--- src/rtl/hack_pkg.sv ---
`default_nettype none
// ============================================================================
// Module : hack_pkg
// Purpose: Shared constants for the Hack ALU pipeline stage: datapath width
//          and the bit positions of the {zx,nx,zy,ny,f,no} control word.
// Ports  : none (package)
// Rev    : 1.0  initial release
// ============================================================================
package hack_pkg;

  localparam int WIDTH = 16;

  // Bit positions inside the 6-bit ctrl word.
  localparam int ZX = 5;
  localparam int NX = 4;
  localparam int ZY = 3;
  localparam int NY = 2;
  localparam int F  = 1;
  localparam int NO = 0;

endpackage : hack_pkg
`default_nettype wire

--- src/rtl/And16.sv ---
`default_nettype none
// ============================================================================
// Module : And16
// Purpose: 16-bit bitwise AND gate, the Hack building block used on the
//          f=0 path of the ALU.
// Ports  : i_a, i_b - 16-bit operands
//          o_y      - i_a & i_b
// Rev    : 1.0  initial release
// ============================================================================
module And16 (
  input  logic [15:0] i_a,
  input  logic [15:0] i_b,
  output logic [15:0] o_y
);

  assign o_y = i_a & i_b;

endmodule : And16
`default_nettype wire

--- src/rtl/hack_alu_core.sv ---
`default_nettype none
// ============================================================================
// Module : hack_alu_core
// Purpose: Combinational Hack ALU datapath, split into two halves so the
//          pipeline can register between them:
//            - operand preprocessing (zx/nx on a, zy/ny on b)
//            - function + output negation + flags (f/no on x', y')
// Ports  : i_a, i_b          - raw operands
//          i_zx,i_nx,i_zy,i_ny - preprocessing controls
//          o_x, o_y          - preprocessed operands x', y'
//          i_x, i_y          - registered preprocessed operands
//          i_f, i_no         - function select / output negate
//          o_out, o_zr, o_ng - result and its zero / negative flags
// Rev    : 1.0  initial release
// ============================================================================
module hack_alu_core
  import hack_pkg::*;
#(
  parameter int WIDTH = hack_pkg::WIDTH
) (
  input  logic [WIDTH-1:0] i_a,
  input  logic [WIDTH-1:0] i_b,
  input  logic             i_zx,
  input  logic             i_nx,
  input  logic             i_zy,
  input  logic             i_ny,
  output logic [WIDTH-1:0] o_x,
  output logic [WIDTH-1:0] o_y,
  input  logic [WIDTH-1:0] i_x,
  input  logic [WIDTH-1:0] i_y,
  input  logic             i_f,
  input  logic             i_no,
  output logic [WIDTH-1:0] o_out,
  output logic             o_zr,
  output logic             o_ng
);

  logic [WIDTH-1:0] w_xz;
  logic [WIDTH-1:0] w_yz;
  logic [WIDTH-1:0] w_and;
  logic [WIDTH-1:0] w_sum;
  logic [WIDTH-1:0] w_r;

  // Preprocessing: zero first, then negate.
  assign w_xz = i_zx ? '0 : i_a;
  assign w_yz = i_zy ? '0 : i_b;
  assign o_x  = i_nx ? ~w_xz : w_xz;
  assign o_y  = i_ny ? ~w_yz : w_yz;

  And16 u_and16 (
    .i_a (i_x),
    .i_b (i_y),
    .o_y (w_and)
  );

  // Carry-out is dropped; the sum wraps modulo 2^WIDTH.
  assign w_sum = i_x + i_y;
  assign w_r   = i_f ? w_sum : w_and;
  assign o_out = i_no ? ~w_r : w_r;
  assign o_zr  = (o_out == '0);
  assign o_ng  = o_out[WIDTH-1];

endmodule : hack_alu_core
`default_nettype wire

--- src/rtl/hack_alu_stage.sv ---
`default_nettype none
// ============================================================================
// Module : hack_alu_stage
// Purpose: Two-register valid/ready pipeline around the Hack ALU.
//          S1 holds preprocessed operands and {f,no}; S2 holds the result
//          and flags. Latency 2, one bundle per cycle when not stalled.
// Ports  : clk, reset           - clock, synchronous active-high reset
//          in_valid / in_ready  - upstream handshake
//          a, b, ctrl           - operands x, y and {zx,nx,zy,ny,f,no}
//          out_valid / out_ready- downstream handshake
//          out, zr, ng          - result, (out==0), out[15]
// Rev    : 1.0  initial release
// ============================================================================
module hack_alu_stage
  import hack_pkg::*;
#(
  parameter int WIDTH = hack_pkg::WIDTH
) (
  input  logic             clk,
  input  logic             reset,
  input  logic             in_valid,
  output logic             in_ready,
  input  logic [WIDTH-1:0] a,
  input  logic [WIDTH-1:0] b,
  input  logic [5:0]       ctrl,
  output logic             out_valid,
  input  logic             out_ready,
  output logic [WIDTH-1:0] out,
  output logic             zr,
  output logic             ng
);

  logic             r_s1_valid;
  logic [WIDTH-1:0] r_x;
  logic [WIDTH-1:0] r_y;
  logic             r_f;
  logic             r_no;

  logic             r_s2_valid;
  logic [WIDTH-1:0] r_out;
  logic             r_zr;
  logic             r_ng;

  logic [WIDTH-1:0] w_x;
  logic [WIDTH-1:0] w_y;
  logic [WIDTH-1:0] w_out;
  logic             w_zr;
  logic             w_ng;
  logic             w_in_ready;
  logic             w_accept;
  logic             w_advance;

  hack_alu_core #(
    .WIDTH (WIDTH)
  ) u_core (
    .i_a   (a),
    .i_b   (b),
    .i_zx  (ctrl[ZX]),
    .i_nx  (ctrl[NX]),
    .i_zy  (ctrl[ZY]),
    .i_ny  (ctrl[NY]),
    .o_x   (w_x),
    .o_y   (w_y),
    .i_x   (r_x),
    .i_y   (r_y),
    .i_f   (r_f),
    .i_no  (r_no),
    .o_out (w_out),
    .o_zr  (w_zr),
    .o_ng  (w_ng)
  );

  // Room exists if either stage is empty, or S2 drains this cycle (which
  // lets S1 move forward and frees S1 for the incoming bundle).
  assign w_in_ready = !r_s1_valid || !r_s2_valid || out_ready;
  assign w_accept   = in_valid && w_in_ready;
  assign w_advance  = r_s1_valid && (!r_s2_valid || out_ready);

  // Stage 1: operands. Load on accept, else empty when contents move on.
  always_ff @(posedge clk) begin
    if (reset) begin
      r_s1_valid <= 1'b0;
      r_x        <= '0;
      r_y        <= '0;
      r_f        <= 1'b0;
      r_no       <= 1'b0;
    end else if (w_accept) begin
      r_s1_valid <= 1'b1;
      r_x        <= w_x;
      r_y        <= w_y;
      r_f        <= ctrl[F];
      r_no       <= ctrl[NO];
    end else if (w_advance) begin
      r_s1_valid <= 1'b0;
    end
  end

  // Stage 2: result. Data only changes on advance, so out/zr/ng stay
  // consistent with each other and frozen while stalled.
  always_ff @(posedge clk) begin
    if (reset) begin
      r_s2_valid <= 1'b0;
      r_out      <= '0;
      r_zr       <= 1'b1;
      r_ng       <= 1'b0;
    end else if (w_advance) begin
      r_s2_valid <= 1'b1;
      r_out      <= w_out;
      r_zr       <= w_zr;
      r_ng       <= w_ng;
    end else if (out_ready) begin
      r_s2_valid <= 1'b0;
    end
  end

  assign in_ready  = w_in_ready;
  assign out_valid = r_s2_valid;
  assign out       = r_out;
  assign zr        = r_zr;
  assign ng        = r_ng;

endmodule : hack_alu_stage
`default_nettype wire

--- config.mk ---
export PLATFORM = ihp-sg13g2
export DESIGN_NAME = hack_alu_stage
export DESIGN_NICKNAME = d
export VERILOG_FILES = /design/src/rtl/hack_pkg.sv /design/src/rtl/And16.sv /design/src/rtl/hack_alu_core.sv /design/src/rtl/hack_alu_stage.sv
export SDC_FILE = /design/constraint.sdc
export NUM_CORES = 1
export LEC_CHECK = 0
export BUFFER_PORTS_ARGS = -buffer_cell sg13g2_buf_2
export CORE_MARGIN = 25
export CORE_UTILIZATION = 40
export CTS_BUF_LIST = sg13g2_buf_4
export DETAILED_ROUTE_END_ITERATION = 12
export HOLD_SLACK_MARGIN = 0.1
export PLACE_DENSITY = 0.72
export SLEW_MARGIN = 20
export SYNTH_ARGS = -nofsm -noshare
export SYNTH_HDL_FRONTEND = slang
export SYNTH_SLANG_ARGS = --single-unit
export TNS_END_PERCENT = 100
--- constraint.sdc ---
create_clock -name clk -period 2.3 [get_ports clk]
set_input_delay 0 -clock clk [delete_from_list [all_inputs] [get_ports clk]]
set_output_delay 0 -clock clk [all_outputs]
set_load 0.02 [all_outputs]
==> flow_metrics.py, run 1 <==
metrics = {
    "synthesis": {
        "synth_sequential_area_ratio": 0.306,
        "yosysTopAreaCell": "dfrbpq_1",
        "netlist_area_um2": 8480,
        "synth_area_per_cell_um2": 13.0,
        "syn_inst": 655,
        "synth_common_cells": "nor2_1 (96), a21oi_1 (75), nand2_1 (61), dfrbpq_1 (53), xnor2_1 (52)",
        "synth_top_area_frac": 0.306,
        "ys_seq_elements": 53,
        "synth_most_common_cell": "nor2_1",
        "ys_warn_count": 1,
        "ys.flop_type": "dfrbpq_1",
        "synth_cell_types": 36,
        "ys_top_cells_by_area": "dfrbpq_1 (31%), xnor2_1 (8.9%), nor2_1 (8.2%), a21oi_1 (8.0%), nand2_1 (5.2%)",
    },
    "global_routing": {
        "grt_start_max_net_pins": 9,
        "antenna_found_initial": 0,
        "grt_pass1_wl_um": 28200,
        "grt-ovfl-total": 0,
        "track_usage": 0.0602,
        "grt_pass1_vias": 4643,
    },
    "setup_path": {
        "worstSetupPathType": "flip-flop to flip-flop",
        "startpoint_type": "flip-flop",
        "worstSetupEndpointType": "flip-flop",
        "critical_path_required_ns": 2.42,
        "cp.arrival_ns": 2.37,
        "critical_path_peak_fanout": 6,
    },
    "die": {
        "taps": 0,
        "die_y_um": 196,
        "die_area_um2": 38300,
        "die_w_um": 196,
        "std_cell_rows": 38,
        "initial_core_util": 0.407,
        "ios": 62,
        "core_um2": 20800,
    },
    "clock_network": {
        "cts.path.max_buffers": 2,
        "h-tree-depth": 3,
        "tritoncts": "built",
        "clk_pin_slew_ns": 0.05,
        "cts.sinks": 53,
        "clockRootBuffer": "buf_4",
        "cts_buffers": 9,
        "clkLatencyLatePin_ns": 0.24,
    },
    "route": {
        "wl_um": 17400,
        "firstDrtPassIters": 4,
        "ant_nets": 0,
        "post_drt_wl_per_cell_um": 20.9,
        "vias": 4698,
        "first_iter_violations": 239,
        "drc": 0,
        "vias_per_cell": 5.65,
    },
    "placed_design": {
        "detailedPlace.worstSlack_ns": -0.00512,
        "globalplace.congestion": 0.534,
        "port_buffers": 61,
        "dp.cells": 771,
        "post-dp-hpwl_um": 13900,
    },
    "cells_and_area": {
        "fin_nets": 873,
        "seqCellArea_um2": 2600,
        "post-route-util": 0.486,
        "multi_input_area_um2": 5100,
        "instances_no_fill": 832,
        "fill_cells": 1281,
        "area_growth_pct": 19.4,
        "insertedDiodeCount": 0,
        "drive_gt1_frac": 0.107,
    },
    "sta": {
        "setup_viol": 0,
        "fmax_mhz": 444,
        "relSlewSlack": 0.881,
        "finalCritPeriodShare": 0.979,
        "drv_slew": 0,
        "hold_viol": 0,
        "fin_ws_ns": 0.0492,
        "rsz0062_at_grt": "yes",
        "finalClockSkew_ns": 0.00554,
        "final.min_clock_period_ns": 2.25,
        "drv_fanout": 0,
        "tightest_slew_ns": 0.297,
    },
    "power_and_ir_drop": {
        "total_power_mw": 2.14,
        "p_per_area_nw_per_um2": 211,
        "ir_drop_uv": 1630,
        "p_leak_nw": 712,
        "power.share.switching": 0.223,
        "combPwrFrac": 0.206,
        "p_clk_frac": 0.167,
        "seqPwrFrac": 0.627,
        "switchingPower_mw": 0.478,
        "p_int_mw": 1.66,
    },
    "run_status": {
        "status": "finished, final reports clean",
    },
    "flow_run": {
        "max_cap_violations": 0,
    },
    "min_path": {
        "min-delay-path-class": "input pin to flip-flop",
    },
}
-- what timing repair did --
item | in CTS | in global routing
hold endpoints to repair | 44 | 0
gates resized for setup | 1 | 4
setup endpoints to repair | 1 | 6
pin swaps | 3 | 15
setup buffers | 1 | 8
gates cloned | 0 | 0
hold buffers | 40 | 0
-- sequential cells by signal (all words and copies together), names as in the netlist --
register,count
r_y,16
r_f,1
zr,1
r_no,1
r_s1_valid,1
out_valid,1
out,16
r_x,16
-- power groups by stage --
stage               registers (mW)  logic [mW]  clock network (mW)
global placement              1.36       0.384                   0
floorplan                     1.35       0.313                   0
CTS                           1.34       0.433               0.376
detailed placement            1.36       0.389                   0
global route                  1.34       0.492               0.408
finish                        1.34       0.440               0.358
-- final cells by class --
cell class                      instances  share of cell area
Clock inverter                          3             0.00161
Tie cell                               53              0.0380
Multi-Input combinational cell        515               0.504
Timing Repair Buffer                  182               0.178
Sequential cell                        53               0.257
Clock buffer                            9              0.0129
Inverter                               17             0.00914
-- worst max-delay path, stage by stage, from the launching register on --
cell      delay [ns]
dfrbpq_1        0.23
or2_1           0.15
and2_1          0.11
a221oi_1        0.25
buf_2           0.16
buf_1           0.08
a21oi_1         0.09
nor4_1          0.16
a221oi_1        0.10
buf_1           0.11
nor4_1          0.12
mux2_1          0.15
nand4_1         0.11
a221oi_1        0.16
a21o_1          0.13
-- cells in the final DEF, fill, tap and decap left out, types with 27 or more instances in the layout --
cell type      synthesis  final
a21oi_1               75     75
buf_1                 44     76
buf_2                  7     66
dfrbpq_1              53     52
dlygate4sd3_1          0     40
nand2_1               61     61
nor2_1                96     96
nor2b_1               40     40
o21ai_1               27     27
tiehi                  1     53
xnor2_1               52     52
-- through the flow --
stage / instance area (µm²) / hold slack [ns] / TNS [ns]
after floorplan: 8860 / 0.103 / 0
after global placement: 9240 / 0.177 / 0
after detailed placement: 9240 / 0.179 / -0.00512
after CTS: 10100 / 0.101 / 0
after global routing: 10100 / 0.116 / -0.220
final: 10100 / 0.110 / 0
-- per-layer routing --
layer / wire length, µm / track usage / vias up
Metal1: - / - / 2554
Metal2: 8990 / 0.149 / 2047
Metal3: 7810 / 0.0976 / 97
Metal4: 554 / 0 / 0
Metal5: 0 / 0 / -
-- cell families after synthesis --
group / Yosys count / share of synthesized area
muxes: 4 / 0.00856
xor gates and xnor gates: 54 / 0.0924
DFF: 53 / 0.306
buffers and inverters: 86 / 0.0933
and+or+nand+nor: 320 / 0.334
AOI/OAI and AO/OA: 137 / 0.165
other: 1 / 0.000856
-- path summary, 6_finish.rpt --
check / start / to / slack [ns] / cells after the start
min reg2reg: out[14] / out[14] / 0.30 / 2
min: ctrl[3] / r_y[0] / 0.11 / 6
max: r_y[2] / zr / 0.05 / 14
max reg2reg: r_y[2] / zr / 0.05 / 14
No activity file was read; power rests on OpenSTA's default activity.
==> inputs of run 2 (changes only) <==
--- a/config.mk
+++ b/config.mk
@@ -12,6 +12,7 @@
 export DETAILED_ROUTE_END_ITERATION = 12
 export HOLD_SLACK_MARGIN = 0.1
 export PLACE_DENSITY = 0.72
+export REMOVE_ABC_BUFFERS = 1
 export SLEW_MARGIN = 20
 export SYNTH_ARGS = -nofsm -noshare
 export SYNTH_HDL_FRONTEND = slang
==> flow_metrics.py, run 2 (synthesis gave the netlist of run 1 again) <==
metrics = {
    "run_status": {
        "status": "finished, final reports clean",
    },
    "route": {
        "first_iter_violations": 185,
        "drc": 0,
        "ant_nets": 0,
        "post_drt_wl_per_cell_um": 20.9,
        "wl_um": 17300,
        "vias": 4642,
        "firstDrtPassIters": 4,
        "vias_per_cell": 5.59,
    },
    "power_and_ir_drop": {
        "p_per_area_nw_per_um2": 210,
        "p_leak_nw": 706,
        "ir_drop_uv": 1870,
    },
    "sta": {
        "drv_fanout": 0,
        "final.min_clock_period_ns": 2.17,
        "finalClockSkew_ns": 0.0118,
        "rsz0062_at_grt": "yes",
        "setup_viol": 0,
        "finalCritPeriodShare": 0.945,
        "drv_slew": 0,
        "relSlewSlack": 0.878,
        "fmax_mhz": 460,
        "tightest_slew_ns": 0.306,
        "hold_viol": 0,
    },
    "setup_path": {
        "reg2reg_to": "zr",
        "critPathMostFrequentCell": "a221oi_1",
        "worstSetupPathType": "flip-flop to flip-flop",
        "cpPeakStageDelay_ns": 0.25,
        "cp.arrival_ns": 2.30,
        "startpoint_type": "flip-flop",
        "critical_path_required_ns": 2.43,
        "cpMaxStageDelayCell": "nor4_1",
        "r2r_cells": 14,
        "crit_chain": "a22oi_1, o21ai_1, a221oi_1, buf_2, buf_2, inv_1, a221oi_1, buf_1, nor4_1, nor4_2, o21ai_1, nand4_1, a221oi_1, a21o_1",
        "worstReg2RegStart": "r_y[1]",
        "worstSetupEndpointType": "flip-flop",
        "reg2reg_slack_ns": 0.13,
        "critical_path_peak_fanout": 6,
    },
    "min_path": {
        "min-delay-path-class": "input pin to flip-flop",
        "holdPathEnd": "r_y[11]",
        "holdCritStartpoint": "b[11]",
        "hold_depth": 6,
    },
    "clock_network": {
        "tritoncts": "built",
        "clkLatencyLatePin_ns": 0.24,
        "h-tree-depth": 3,
        "clockRootBuffer": "buf_4",
        "cts_buffers": 9,
        "cts.sinks": 53,
        "cts.path.max_buffers": 2,
        "clk_pin_slew_ns": 0.06,
    },
    "cells_and_area": {
        "area_growth_pct": 19.5,
        "instances_no_fill": 831,
        "fin_nets": 872,
        "insertedDiodeCount": 0,
        "post-route-util": 0.487,
        "final_common_cell": "nor2_1",
        "drive_gt1_frac": 0.114,
        "final_area_um2": 10100,
        "layout_common_cells": "nor2_1 (96), a21oi_1 (75), buf_1 (73)",
    },
    "global_routing": {
        "antenna_found_initial": 0,
        "track_usage": 0.0612,
        "grt-ovfl-total": 0,
        "grt_start_max_net_pins": 9,
        "grt_pass1_vias": 4820,
        "grt_pass1_wl_um": 28600,
    },
    "placed_design": {
        "globalplace.congestion": 0.506,
        "dp.cells": 773,
        "post-dp-hpwl_um": 13900,
        "port_buffers": 61,
        "place_area_um2": 9260,
    },
    "die": {
        "die_w_um": 196,
        "core_um2": 20800,
        "die_area_um2": 38300,
        "die_y_um": 196,
        "initial_core_util": 0.407,
        "std_cell_rows": 38,
        "ios": 62,
        "taps": 0,
    },
    "flow_run": {
        "max_cap_violations": 0,
    },
}
## run 2: worst max path at each step
stage                      start  to  slack, ns
after floorplan           r_y[1]  zr      -0.23
after global placement    r_x[2]  zr       0.13
after detailed placement  r_y[1]  zr       0.05
after CTS                 r_y[1]  zr       0.02
after global routing      r_y[1]  zr      -0.08
final                     r_y[1]  zr       0.13
## run 2: repair_timing
| item | 4_1_cts | 5_1_grt |
|---|---|---|
| setup buffers | 0 | 6 |
| hold endpoints to repair | 36 | 0 |
| endpoints found under the setup margin | 0 | 4 |
| resized for setup | 0 | 11 |
| hold buffers | 40 | 0 |
## run 2: layout make-up
type / count / area [µm²]
clock inverters: 3 / 16.3
tie cells: 53 / 385
fillers: 1304 / 10700
flip-flops and latches: 53 / 2600
multi-input cells: 515 / 5110
inverters: 17 / 92.5
repair buffers: 181 / 1800
clock buffers: 9 / 131
## run 2: stage by stage
step / total power [mW] / hold slack [ns] / setup WS [ns] / TNS (ns)
CTS: 2.15 / 0.115 / 0.0231 / 0
global route: 2.24 / 0.130 / -0.0837 / -0.0845
detailed placement: 1.75 / 0.154 / 0.0452 / 0
floorplan: 1.60 / 0.0527 / -0.225 / -0.687
global placement: 1.74 / 0.153 / 0.127 / 0
finish: 2.13 / 0.130 / 0.126 / 0
## run 2: layer usage
metal	vias up	track usage	wire length, µm
Metal5	-	0	0
Metal4	0	0.000456	562
Metal3	90	0.102	8070
Metal2	2004	0.147	8720
Metal1	2548	-	-
## run 2: report_power, final
group	switching, mW	internal (mW)
sequential	0.0352	1.31
combinational	0.233	0.204
clock	0.204	0.149
## run 2: worst max-delay path, delay by kind of cell, from the launching register on
kind	cells	cell delay (ns)
buffers and inverters	4	0.40
DFF	1	0.22
and+or+nand+nor	3	0.53
AOI/OAI and AO/OA	7	0.91
